==> config.mk <==
export PLATFORM = ihp-sg13g2
export DESIGN_NAME = fft_slot_scheduler
export DESIGN_NICKNAME = d
export VERILOG_FILES = /design/src/rtl/fft_slot_scheduler.sv
export SDC_FILE = /design/constraint.sdc
export NUM_CORES = 1
export LEC_CHECK = 0
export CAP_MARGIN = 20
export CORE_AREA = 18 18 82 148
export DETAILED_ROUTE_END_ITERATION = 6
export DIE_AREA = 0 0 100 166
export DONT_BUFFER_PORTS = 1
export HOLD_SLACK_MARGIN = 0.06
export PLACE_DENSITY = 0.76
export SLEW_MARGIN = 20
export SYNTH_ARGS = -nofsm -noshare
export SYNTH_HDL_FRONTEND = slang
export SYNTH_SLANG_ARGS = --single-unit
==> constraint.sdc <==
create_clock -name clk -period 3.45 [get_ports clk]
set_input_delay 1.035 -clock clk [delete_from_list [all_inputs] [get_ports clk]]
set_output_delay 1.035 -clock clk [all_outputs]
set_load 0.02 [all_outputs]
==> src/rtl/fft_slot_scheduler.sv <==
// Ping-pong slot scheduler for the FFT load/compute/readout ports.
// Per-port grant FSMs with watchdogs, frame counter and sticky error.
module fft_slot_scheduler #(
  parameter int TIMEOUT = 1023,
  parameter int CNTW    = 10,
  parameter int FRAMEW  = 8
) (
  input  logic              clk,
  input  logic              rst,
  input  logic              ld_req,
  input  logic              cmp_req,
  input  logic              out_req,
  input  logic              ld_done,
  input  logic              cmp_done,
  input  logic              out_done,
  input  logic              err_clr,
  output logic              ld_gnt,
  output logic              cmp_gnt,
  output logic              out_gnt,
  output logic              ld_slot,
  output logic              cmp_slot,
  output logic              out_slot,
  output logic [3:0]        slot_state,
  output logic [FRAMEW-1:0] frames_done,
  output logic              err
);

  typedef enum logic {IDLE = 1'b0, GRANT = 1'b1} st_t;

  localparam logic [CNTW-1:0] WD_LAST = CNTW'(TIMEOUT - 1);

  st_t               r_st [3];
  st_t               w_st_nxt [3];
  logic [2:0]        r_ptr;
  logic [2:0]        w_ptr_nxt;
  logic [CNTW-1:0]   r_wd [3];
  logic [CNTW-1:0]   w_wd_nxt [3];
  logic [1:0]        r_slot [2];
  logic [1:0]        w_slot_nxt [2];
  logic [FRAMEW-1:0] r_frames;
  logic [FRAMEW-1:0] w_frames_nxt;
  logic              r_err;
  logic              w_err_nxt;
  logic              r_run;
  logic [2:0]        w_req;
  logic [2:0]        w_done;
  logic [2:0]        w_acc;
  logic [2:0]        w_to;
  logic [2:0]        w_stray;
  logic [2:0]        w_start;
  logic [2:0]        w_adv;
  logic [1:0]        w_hits [2];
  logic              w_set;

  assign w_req  = {out_req, cmp_req, ld_req};
  assign w_done = {out_done, cmp_done, ld_done};

  // Port p accepts slot state p and advances it to (p+1) mod 3.
  always_comb begin
    w_slot_nxt = r_slot;
    w_hits[0]  = 2'd0;
    w_hits[1]  = 2'd0;
    w_acc      = '0;
    w_to       = '0;
    w_stray    = '0;
    w_start    = '0;
    w_adv      = '0;
    w_ptr_nxt  = r_ptr;
    for (int p = 0; p < 3; p++) begin
      w_acc[p]   = (r_st[p] == GRANT) && w_done[p];
      w_to[p]    = (r_st[p] == GRANT) && !w_done[p] &&
                   (r_wd[p] == WD_LAST);
      w_stray[p] = (r_st[p] == IDLE) && w_done[p];
      w_start[p] = r_run && (r_st[p] == IDLE) && w_req[p] &&
                   (r_slot[r_ptr[p]] == 2'(p));
      if (w_acc[p])
        w_hits[r_ptr[p]] = w_hits[r_ptr[p]] + 2'd1;
    end
    for (int p = 0; p < 3; p++) begin
      w_adv[p]    = w_acc[p] && (w_hits[r_ptr[p]] == 2'd1);
      w_st_nxt[p] = r_st[p];
      w_wd_nxt[p] = '0;
      unique case (r_st[p])
        IDLE: begin
          if (w_start[p])
            w_st_nxt[p] = GRANT;
        end
        GRANT: begin
          if (w_acc[p] || w_to[p] || !w_req[p])
            w_st_nxt[p] = IDLE;
          else
            w_wd_nxt[p] = r_wd[p] + CNTW'(1);
        end
      endcase
      if (w_adv[p]) begin
        w_ptr_nxt[p]           = ~r_ptr[p];
        w_slot_nxt[r_ptr[p]]   = 2'((p + 1) % 3);
      end
    end
    w_set        = (|w_to) || (|w_stray) || (|(w_acc & ~w_adv));
    w_err_nxt    = w_set || (r_err && !err_clr);
    w_frames_nxt = r_frames + FRAMEW'(w_adv[2]);
  end

  // r_run holds off grants for the first edge after reset release.
  always_ff @(posedge clk or posedge rst) begin
    if (rst) begin
      for (int p = 0; p < 3; p++) begin
        r_st[p] <= IDLE;
        r_wd[p] <= '0;
      end
      r_slot[0] <= 2'b00;
      r_slot[1] <= 2'b00;
      r_ptr     <= '0;
      r_frames  <= '0;
      r_err     <= 1'b0;
      r_run     <= 1'b0;
    end else begin
      for (int p = 0; p < 3; p++) begin
        r_st[p] <= w_st_nxt[p];
        r_wd[p] <= w_wd_nxt[p];
      end
      r_slot[0] <= w_slot_nxt[0];
      r_slot[1] <= w_slot_nxt[1];
      r_ptr     <= w_ptr_nxt;
      r_frames  <= w_frames_nxt;
      r_err     <= w_err_nxt;
      r_run     <= 1'b1;
    end
  end

  assign ld_gnt      = (r_st[0] == GRANT);
  assign cmp_gnt     = (r_st[1] == GRANT);
  assign out_gnt     = (r_st[2] == GRANT);
  assign ld_slot     = r_ptr[0];
  assign cmp_slot    = r_ptr[1];
  assign out_slot    = r_ptr[2];
  assign slot_state  = {r_slot[1], r_slot[0]};
  assign frames_done = r_frames;
  assign err         = r_err;

endmodule

# Word level (Yosys, flattened, before mapping)
# Index checks and enable logic that the tools add are counted.
[totals]
ff_bits = 50
out_inout_bits = 19
wordCells = 158
[classes]
add_sub_neg = 7
n_lt_le_gt_ge = 6
n_eq_ne = 8
mux = 55
bitwise = 20
n_reduce_logical = 48
[ops]
columns = ["op", "n"]
rows = [
  ["10-bit two-way mux", 6],
  ["2-bit two-way mux", 29],
  ["10-bit by 1-bit adder with 10-bit output (second input constant)", 3],
  ["10-bit equality test (second input constant)", 3],
  ["1-bit logical AND", 28],
  ["4-bit two-way mux", 6],
  ["1-bit logical OR", 9],
  ["3-bit OR reduction", 3],
  ["8-bit by 1-bit adder with 8-bit output", 1],
  ["4-bit AND", 2],
  ["4-bit bitwise mux", 2],
  ["2-bit by 1-bit equality test with 1-bit output (second input constant)", 4],
  ["1-bit zero test", 7],
  ["2-bit by 1-bit adder with 2-bit output (second input constant)", 3],
  ["2-bit demux with 1-bit select", 3],
  ["2-bit >= comparator (second input constant)", 3],
  ["2-bit by 1-bit < comparator with 1-bit output (second input constant)", 3],
  ["1-bit two-way mux", 6],
  ["1-bit NOT", 6],
  ["1-bit NOT with 2-bit output", 3],
  ["1-bit case mux with 2 select lines", 3],
  ["2-bit AND", 2],
  ["2-bit NOT", 2],
  ["4-bit NOT", 1],
  ["5 further kinds", 6],
]

# Depth between registers and ports, before layout
# Gate-level depths: netlist of the first run.
[logic_depth]
depth_word = 29
mapped_depth = 7
mapped_depth_nobuf = 5

# Least setup slack after synthesis of the first run
# OpenSTA, ideal clock, no wires.
[synth_timing]
path_kind = "input-to-reg"
start = "in out_done"
end = "reg r_frames[7] (netlist: frames_done[7])"
setup_time_ns = 0.124
arrival_time_ns = 1.652
required_time_ns = 3.326
path_slack_ns = 1.673
stages = 6
path_buffers = 1
path_cell_list = "and2_1 buf_4 nand3_1 a21oi_2 nand4_1 xnor2_1"
[synth_via]
elab_chain_len = 8
[synth_rtl]
columns = ["item", "line", "text"]
rows = [
  ["start: declaration", "15", "input logic out_done,"],
  ["1-bit logical AND *", "70", "w_acc[p] = (r_st[p] == GRANT) && w_done[p];"],
  ["4-bit two-way mux", "76", "if (w_acc[p])"],
  ["2-bit two-way mux (not written as such) (3 in series)", "80", "w_adv[p] = w_acc[p] && (w_hits[r_ptr[p]] == 2'd1);"],
  ["2-bit by 1-bit equality test with 1-bit output", "80", ""],
  ["1-bit logical AND *", "80", ""],
  ["8-bit by 1-bit adder with 8-bit output *", "102", "w_frames_nxt = r_frames + FRAMEW'(w_adv[2]);"],
  ["named net w_frames_nxt[7]", "41", "logic [FRAMEW-1:0] w_frames_nxt;"],
  ["end signal: assignment", "126", "r_frames <= w_frames_nxt;"],
  ["end: declaration", "40", "logic [FRAMEW-1:0] r_frames;"],
]
# Mark *: on every way through the listed nets, which the timed path passes. The rest lies on a longest branch. The select of a mux whose other input is x is not followed.
# A chain may end at the register's enable or synchronous reset.

# Worst setup path after layout of the first run
# Same ends and word-level chain as after synthesis.

==> results.md, run 1 <==
- Status: finished clean
- Gr usage total: 0.06156
- Pre-antenna DRT Iters: 4
- Synth top area share: 0.5332
- Worst hold path class: reg2reg
- Port Buffers: 0
- Clock-pin slew on the worst setup and hold paths: approximately 0.05 ns
- Most used flip-flop cell after synthesis: dfrbpq_1
- Cell depth of the worst flop-to-flop path: 6
- I/O Pins: 28
- Post-CTS Resized: 0
- Tapcells: 0
- Count of max-cap constraint violations: 0
- Hold Fails Final Rpt: 0
- Most common cell after layout, fill and taps aside: dfrbpq_1
- Finished Layout Cells: approximately 280
- Clock Path Buffers: 2
- Total congestion overflow: 0
- Unrepaired setup endpoints after global routing: no
- Reg2reg end: frames_done[1]$_DFF_PP0_
- Row count: 34
- Fin Clk Skew: roughly 0.004 ns
- Worst skew pair latency: between 0.2 and 0.25 ns
- Placed Cells: 263
- Max frequency: ~580 MHz
- Largest cells by area after synthesis: dfrbpq_1 53%, xnor2_1 7.3%, nor2_1 6.2%
- Detailed-placement wirelength estimate: roughly 5400 um
- CP max FO: 6
- Layout area overhead: 2.370%
- Core area: 0.008143 mm^2
- Number of global-route vias before repair: between 1,500 and 2,000
- Initial core utilization: 0.5642
- Arrival @ worst endpoint: 1.85 ns
- Reg-to-reg slack, setup: slightly above 2 ns
- Die H: between 150 and 200 um
- Min Tclk post-route: approximately 1.7 ns
- Peak supply drop: between 6000 and 7000 uV
- Total CTS buffers: 9
- Drt initial violations: 67
- CTS sink cnt: 50
- Most frequent cells in the layout: 50 x dfrbpq_1, 39 x nor2_1, 23 x xnor2_1
- Crit path from: out_done
- Antenna fix cells: 0
- Headroom to the max-slew limit: 0.8708
- Post-Route WL: between 6000 and 7000 um
- Seq/Total Area, Yosys: 0.5332
- Vias/cell: roughly 6.3
- Worst Hold Depth: 1
- Initial antenna violation count: 0
- Final setup fails: 0
- Startpoint types: input pin
- Synthesized area per cell: around 18 um^2
- Distinct cells, synth: 30
- Lkg Pwr: between 200 and 250 nW
- Die width: 100 um
- Reg-to-Reg Start: r_ptr[0]$_DFFE_PP0P_
- Worst Min Path Start: r_wd[10]$_DFF_PP0_
- Cell type with the largest total area after synthesis: dfrbpq_1
- Count of pins over their slew limit: 0
- CTS tree: built
- CP endpoint kind: flip-flop
- CTS Hold Bufs: 0
- Max-fanout violation count: 0
- Wire length of the first global-routing pass: 10,970 um
- Synthesized instance count: about 260
- Gpl congestion: approximately 0.53
- Hold Path End: r_wd[10]$_DFF_PP0_
- Final ANT Viol Nets: 0
- Layout cell share with drive strength beyond 1: 0.04317
- Largest net degree at the start of global routing: 9
- Syn Nets: 265
- Register bit total from synthesis: 50
- Root Buffer: buf_4
- Vias: 1,760
- Fillers: 425
- DR DRC count: 0
- Ys Warns: 1
- CP required: roughly 3.6 ns
- Routed WL per cell: approximately 25 um
- Critical path type: in2reg
- Final period utilization: 0.5004
- Worst Tran Pin Value: 0.3239 ns
- Post-CTS setup repair buffer count: 0
- Total negative slack: 0 ns
- Power per cell area: 288.5 mW/mm^2
- CTS HTree Levels: 3
- Mapped Area: 0.004594 mm^2
- Die ar.: between 0.015 and 0.02 mm^2
- Layout Nets: approximately 280
- Final core occ: 0.5775
[per-layer routing]
metal   GRT usage  vias up  wire length [um]
Metal1          -      946                 -
Metal2     0.1567      796              3759
Metal3    0.09438       18              2983
Metal4          0        0                99
Metal5          0        -                 0
[stage by stage]
step / setup slack (ns) / total power [mW] / hold slack, ns / cell area [um^2]
final: 1.724 / 1.357 / 0.2976 / 4703
after global routing: 1.691 / 1.417 / 0.3112 / 4703
after CTS: 1.740 / 1.365 / 0.3006 / 4703
after detailed placement: 1.474 / 1.144 / 0.2865 / 4540
after global placement: 1.554 / 1.134 / 0.2761 / 4540
after floorplan: 1.333 / 1.124 / 0.2572 / 4594
[cell families (layout without fill, tap and decap cells)]
group / count (synthesis) / in the layout / synth area share
and+or+nand+nor: 121 / 121 / 0.2374
DFF: 50 / 50 / 0.5332
xor gates and xnor gates: 39 / 39 / 0.1232
AOI/OAI and AO/OA: 26 / 26 / 0.05605
buffers and inverters: 19 / 41 / 0.04858
other: 1 / 1 / 0.001580
[where the power goes]
group	total, mW	switching [mW]	internal (mW)
Sequential	0.967	0.0991	0.868
Clock	0.227	0.125	0.101
Combinational	0.163	0.0925	0.0707
Total	1.36	0.317	1.04
[flip-flops by register name, indices dropped and copies added, names as in the netlist]
signal / flops
cmp_gnt: 1
frames_done: 8
r_ptr: 3
r_wd: 30
err: 1
slot_state: 4
out_gnt: 1
r_run: 1
ld_gnt: 1
[cells in the mapped netlist (6+ instances only)]
cell      number
nand2_1       17
nor2_1        39
a21oi_1        6
xnor2_1       23
o21ai_1       13
nand4_1       11
nand3_1       14
dfrbpq_1      50
nor2b_1       10
nand3b_1       7
inv_1         11
xor2_1        16
[final cells by class]
type	instances	area, um^2	area share
Clock buffer	9	130.6	0.02778
Inverter	11	59.88	0.01273
Tie cell	1	7.258	0.001543
Clock inverter	6	32.66	0.006944
Timing Repair Buffer	15	108.9	0.02315
Multi-Input combinational cell	186	1914	0.4070
Sequential cell	50	2449	0.5208
[critical path, stage by stage]
cell     delay [ns]
and2_1         0.11
buf_1          0.15
nand3_1        0.13
a21oi_2        0.14
nand4_1        0.16
xnor2_1        0.12
[worst max-delay path by stage]
stage	end	slack [ns]
finish	frames_done[7]$_DFF_PP0_	1.72
detailed placement	frames_done[7]$_DFF_PP0_	1.47
global route	frames_done[1]$_DFF_PP0_	1.69
CTS	frames_done[7]$_DFF_PP0_	1.74
floorplan	cmp_gnt$_DFF_PP0_	1.33
global placement	frames_done[7]$_DFF_PP0_	1.55
No activity file was read; power rests on OpenSTA's default activity.
==> run 2: changes to the inputs <==
==> constraint.sdc (replaced) <==
create_clock -name clk -period 1.8 [get_ports clk]
set_input_delay 0.54 -clock clk [delete_from_list [all_inputs] [get_ports clk]]
set_output_delay 0.54 -clock clk [all_outputs]
set_load 0.02 [all_outputs]
==> run 2 against run 1 <==
  * Critical path type is now reg2reg
  * Sequential power increased by 89%
  * Clock power increased by 94%
  * Largest power group unchanged
  * Worst hold slack got worse by 0.0083 ns
  * Highest routed layer unchanged
==> results.md, run 2 (synthesis results as in run 1) <==
- Status: finished clean
- Headroom to the max-slew limit: 0.8921 (+0.02129)
- Fillers: 412 (-3.1%)
- Detailed-placement wirelength estimate: 5286 um (-2.7%)
- Tapcells: 0 (unchanged)
- Post-CTS setup repair buffer count: 0 (unchanged)
- Worst skew pair latency: 0.23 ns (about the same)
- Port Buffers: 0 (unchanged)
- Final period utilization: 0.7090
- Sequential cell area: 0.002449 mm^2 (unchanged)
- Most frequent cells in the layout: 50 x dfrbpq_1, 39 x nor2_1, 23 x xnor2_1
- Vias/cell: 6.495 (+2.6%)
- Total congestion overflow: 0 (unchanged)
- Die H: 166 um (unchanged)
- Wire length of the first global-routing pass: 11,270 um (+2.8%)
- Antenna fix cells: 0 (unchanged)
- Core area: 0.008143 mm^2 (unchanged)
- Layout Nets: 284 (+0.35%)
- Max reg flops: 30 (unchanged)
- CTS tree: built
- Most common cell after layout, fill and taps aside: dfrbpq_1
- Worst Tran Pin Value: 0.2705 ns (-0.05339 ns)
- Total negative slack: 0 ns (unchanged)
- Drt initial violations: 67 (unchanged)
- Post-CTS Resized: 0 (unchanged)
- Root Buffer: buf_4
- Top reg by flops: r_wd
- Power per cell area: 552.8 mW/mm^2 (+92%)
- I/O Pins: 28 (unchanged)
- Vias: 1,812 (+3.0%)
- Final ANT Viol Nets: 0 (unchanged)
- Placed Cells: 264 (+0.38%)
- CP endpoint kind: flip-flop
- Critical path type: reg2reg
- Largest net degree at the start of global routing: 9 (unchanged)
- Overall power: 2.614 mW (+93%)
- Post-Route WL: 6951 um (+1.6%)
- Peak supply drop: 7374 uV (+19%)
- CTS Hold Bufs: 0 (unchanged)
- Final setup fails: 0 (unchanged)
- Finished Layout Cells: 279 (+0.36%)
- Initial antenna violation count: 0 (unchanged)
- Hold Fails Final Rpt: 0 (unchanged)
- Routed WL per cell: 24.91 um (+1.2%)
- Final core occ: 0.5807 (+0.003120)
- Min Tclk post-route: about 1.3 ns
- Initial core utilization: 0.5642 (unchanged)
- Clock-pin slew on the worst setup and hold paths: 0.05 ns (about the same)
- Max-fanout violation count: 0 (unchanged)
- Fin Clk Skew: 0.006790 ns (+0.002797 ns)
- Count of pins over their slew limit: 0 (unchanged)
- Lkg Pwr: 235.1 nW (+0.33%)
- Total CTS buffers: 9 (unchanged)
- Layout cell share with drive strength beyond 1: 0.05018 (+0.007014)
- Number of global-route vias before repair: 1,857 (+5.6%)
- Gpl congestion: 0.5388 (+0.80%)
- DR DRC count: 0 (unchanged)
- Worst hold path class: reg2reg
- CP required: 1.90 ns (-1.67 ns)
- Arrival @ worst endpoint: 1.38 ns (-0.47 ns)
- Max frequency: 783.6 MHz
- Clock Path Buffers: 2 (unchanged)
- Row count: 34 (unchanged)
- Count of max-cap constraint violations: 0 (unchanged)
- Unrepaired setup endpoints after global routing: no
- CTS HTree Levels: 3 (unchanged)
- Pre-antenna DRT Iters: 4 (unchanged)
- Worst setup slack after layout: 0.5238 ns (-1.200 ns)
- CP max FO: 8 (+2)
- CTS sink cnt: 50 (unchanged)
- Layout area overhead: 2.923%
- Die width: 100 um (unchanged)
- Dpl ws: 0.3696 ns (-1.104 ns)
- Multi-input gate area: 0.001914 mm^2 (unchanged)
- Startpoint types: flip-flop
- Die ar.: 0.01660 mm^2 (unchanged)
- Gr usage total: 0.06181 (+0.0002528)
==> run 2: metal layers <==
| layer | up-vias | global-route usage | wire, um |
|---|---|---|---|
| Metal5 | - | 0 | 0 |
| Metal3 | 35 | 0.1001 | 3217 |
| Metal2 | 836 | 0.1488 | 3477 |
| Metal1 | 941 | - | - |
| Metal4 | 0 | 0.001955 | 257 |
==> run 2: area by class of cell <==
type                    instances  area share
clock buffers                   9     0.02763
clock inverters                 6    0.006907
inverters                      11     0.01266
multi-input cells             186      0.4048
flip-flops and latches         50      0.5180
tie cells                       1    0.001535
repair buffers                 16     0.02840
==> run 2: through the flow <==
step,cell area (um^2),hold slack [ns]
floorplan,4594,0.2572
detailed placement,4565,0.2740
global placement,4565,0.2698
finish,4728,0.2894
global route,4728,0.3059
CTS,4728,0.2891
==> run 2: final timing paths <==
| kind | from | endpoint | slack, ns | cells past startpoint |
|---|---|---|---|---|
| setup / recovery | ld_gnt$_DFF_PP0_ | frames_done[1]$_DFF_PP0_ | 0.52 | 5 |
| hold / removal | r_wd[10]$_DFF_PP0_ | r_wd[10]$_DFF_PP0_ | 0.29 | 1 |
| setup reg to reg | ld_gnt$_DFF_PP0_ | frames_done[1]$_DFF_PP0_ | 0.52 | 5 |
| hold reg to reg | r_wd[10]$_DFF_PP0_ | r_wd[10]$_DFF_PP0_ | 0.29 | 1 |
| max in group asynchronous | rst | frames_done[2]$_DFF_PP0_ | 0.87 | 3 |
| min in group asynchronous | rst | r_wd[20]$_DFF_PP0_ | 0.54 | 1 |
==> run 2: critical path, cell delays in order, from the launching register on <==
cell and delay [ns]:
dfrbpq_1 0.32, nand3_1 0.31, nand3_1 0.15, nand2_1 0.13, and3_1 0.14, xor2_1 0.11
==> run 2: power by group <==
part | switching [mW] | total (mW) | internal [mW]
Sequential | 0.163 | 1.83 | 1.66
Combinational | 0.208 | 0.346 | 0.138
Clock | 0.246 | 0.441 | 0.194
Total | 0.618 | 2.61 | 2.00
==> run 3: changes to the inputs <==
==> constraint.sdc (replaced) <==
create_clock -name clk -period 1.3 [get_ports clk]
set_input_delay 0.39 -clock clk [delete_from_list [all_inputs] [get_ports clk]]
set_output_delay 0.39 -clock clk [all_outputs]
set_load 0.02 [all_outputs]
==> run 3 against run 2 <==
  * Via count decreased by 0.66%
  * Count of clock-buffer cells in the layout did not move
  * Clock skew rose by 0.0030 ns
  * Utilization increased by 0.96 points
  * Critical path type unchanged
  * Highest routed layer unchanged
==> results.md, run 3 (synthesis results as in run 1) <==
- Pint: 2.779 mW (+39%)
- Crit path from: r_wd[24]$_DFF_PP0_
- Vias/cell: 6.250 (-3.8%)
- Psw: 851.1 uW (+38%)
- Share of total power in sequential cells: 0.688 (-0.011)
- Overall power: 3.630 mW (+39%)
- Max frequency: 875.5 MHz (+12%)
- Hold Fails Final Rpt: 0 (unchanged)
- Total negative slack: 0 ns (unchanged)
- CP required: 1.42 ns (-0.48 ns)
- Layout cell share with drive strength beyond 1: 0.06250 (+0.01232)
- Final ANT Viol Nets: 0 (unchanged)
- Most frequent cells in the layout: 50 x dfrbpq_1, 39 x nor2_1, 23 x xnor2_1
- Lkg Pwr: 227.8 nW (-3.1%)
- Reg-to-reg slack, setup: 0.16 ns (-0.37 ns)
- Layout area overhead: 4.621%
- Startpoint types: flip-flop
- Die ar.: 0.01660 mm^2 (unchanged)
- Root Buffer: buf_4
- Layout Nets: 293 (+3.2%)
- Reg-to-Reg Start: r_wd[24]$_DFF_PP0_
- Row count: 34 (unchanged)
- Post-CTS Resized: 0 (unchanged)
- Total congestion overflow: 0 (unchanged)
- Drt initial violations: 105 (+57%)
- DR DRC count: 0 (unchanged)
- CTS tree: built
- Unrepaired setup endpoints after global routing: no
- Routed WL per cell: 23.56 um (-5.4%)
- Worst hold path class: in2reg
- Max reg flops: 30 (unchanged)
- CTS sink cnt: 50 (unchanged)
- CTS Hold Bufs: 0 (unchanged)
- Initial core utilization: 0.5642 (unchanged)
- Top reg by flops: r_wd
- Wire length of the first global-routing pass: 11,560 um (+2.6%)
- Die H: 166 um (unchanged)
- Port Buffers: 0 (unchanged)
- Peak supply drop: 6729 uV (-8.7%)
- Worst skew pair latency: 0.24 ns (about the same)
- Number of global-route vias before repair: 1,864 (+0.38%)
- Clock Path Buffers: 2 (unchanged)
- Core area: 0.008143 mm^2 (unchanged)
- Post-Route WL: 6785 um (-2.4%)
- Detailed-placement wirelength estimate: 5232 um (-1.0%)
- Pre-antenna DRT Iters: 4 (unchanged)
- Largest net degree at the start of global routing: 9 (unchanged)
- Initial antenna violation count: 0 (unchanged)
- Total CTS buffers: 9 (unchanged)
- Combinational power share: 0.145 (+0.012)
- Gpl congestion: 0.5302 (-1.6%)
- Max-fanout violation count: 0 (unchanged)
- Critical path type: reg2reg
- Most common cell after layout, fill and taps aside: dfrbpq_1
- CP max FO: 7 (-1)
- Post-CTS setup repair buffer count: 0 (unchanged)
- Status: finished clean
- CTS HTree Levels: 3 (unchanged)
- Vias: 1,800 (-0.66%)
- Tapcells: 0 (unchanged)
- CP endpoint kind: flip-flop
- Worst Tran Pin Value: 0.2570 ns (-0.01355 ns)
- Min Tclk post-route: 1.142 ns (-0.1340 ns)
- Final setup fails: 0 (unchanged)
- Switch share: 0.2344 (-0.002134)
- Cell depth of the worst flop-to-flop path: 6 (+1)
- Setup crit end: r_wd[29]$_DFF_PP0_
- Gr usage total: 0.06345 (+0.001643)
- Die width: 100 um (unchanged)
- Count of max-cap constraint violations: 0 (unchanged)
- I/O Pins: 28 (unchanged)
- Fillers: 430 (+4.4%)
- Fin Clk Skew: 0.009790 ns (+0.003000 ns)
- Clock-pin slew on the worst setup and hold paths: 0.05 ns (about the same)
- Power per cell area: 755.3 mW/mm^2 (+37%)
- Clock Power Share: 0.167 (-0.002)
- Arrival @ worst endpoint: 1.26 ns (-0.12 ns)
- Antenna fix cells: 0 (unchanged)
- Final period utilization: 0.8786 (+0.1696)
- Headroom to the max-slew limit: 0.8975 (+0.005405)
- Count of pins over their slew limit: 0 (unchanged)
- Reg2reg end: r_wd[29]$_DFF_PP0_
run 3: worst min-delay path by stage:
stage,startpoint,to,slack (ns),cells after the start
after floorplan,r_wd[10]$_DFF_PP0_,r_wd[10]$_DFF_PP0_,0.26,1
after global placement,r_wd[10]$_DFF_PP0_,r_wd[10]$_DFF_PP0_,0.27,1
after detailed placement,r_wd[10]$_DFF_PP0_,r_wd[10]$_DFF_PP0_,0.28,1
after CTS,cmp_req,cmp_gnt$_DFF_PP0_,0.26,2
after global routing,cmp_req,cmp_gnt$_DFF_PP0_,0.24,2
final,cmp_req,cmp_gnt$_DFF_PP0_,0.27,2
run 3: worst max-delay path, stage by stage (launching register included):
cell and delay [ns]:
dfrbpq_1 0.21, and2_1 0.12, nand4_1 0.17, nor4_2 0.17
nand3b_1 0.18, buf_2 0.14, nor2_1 0.04
run 3: metrics by stage:
step	worst slack [ns]	hold WS [ns]	std cells	cell area (um^2)	utilization
after floorplan	0.1683	0.2572	256	4596	-
after global placement	0.1749	0.2707	273	4643	0.5702
after detailed placement	0.1169	0.2798	273	4643	0.5702
after CTS	0.1522	0.2572	288	4806	0.5902
after global routing	0.02772	0.2361	288	4806	0.5902
final	0.1578	0.2699	288	4806	0.5902
run 3: power groups by stage:
stage	clock, mW	sequential [mW]	combinational (mW)
after floorplan	0	2.52	0.459
after global placement	0	2.53	0.509
after detailed placement	0	2.53	0.522
after CTS	0.623	2.50	0.529
after global routing	0.686	2.52	0.584
final	0.607	2.50	0.527
run 3: layer usage:
metal	global-route usage	vias up	wire length, um
Metal5	0	-	0
Metal4	0.001117	0	240
Metal3	0.1010	42	3098
Metal2	0.1558	799	3446
Metal1	-	959	-
run 3: final cells by class:
cell class | count | area [um^2] | share of cell area
Timing Repair Buffer | 25 | 210.5 | 0.04379
Tie cell | 1 | 7.258 | 0.001510
Sequential cell | 50 | 2449 | 0.5096
Multi-Input combinational cell | 186 | 1914 | 0.3983
Clock inverter | 6 | 32.66 | 0.006795
Clock buffer | 9 | 130.6 | 0.02718
Inverter | 11 | 61.69 | 0.01284
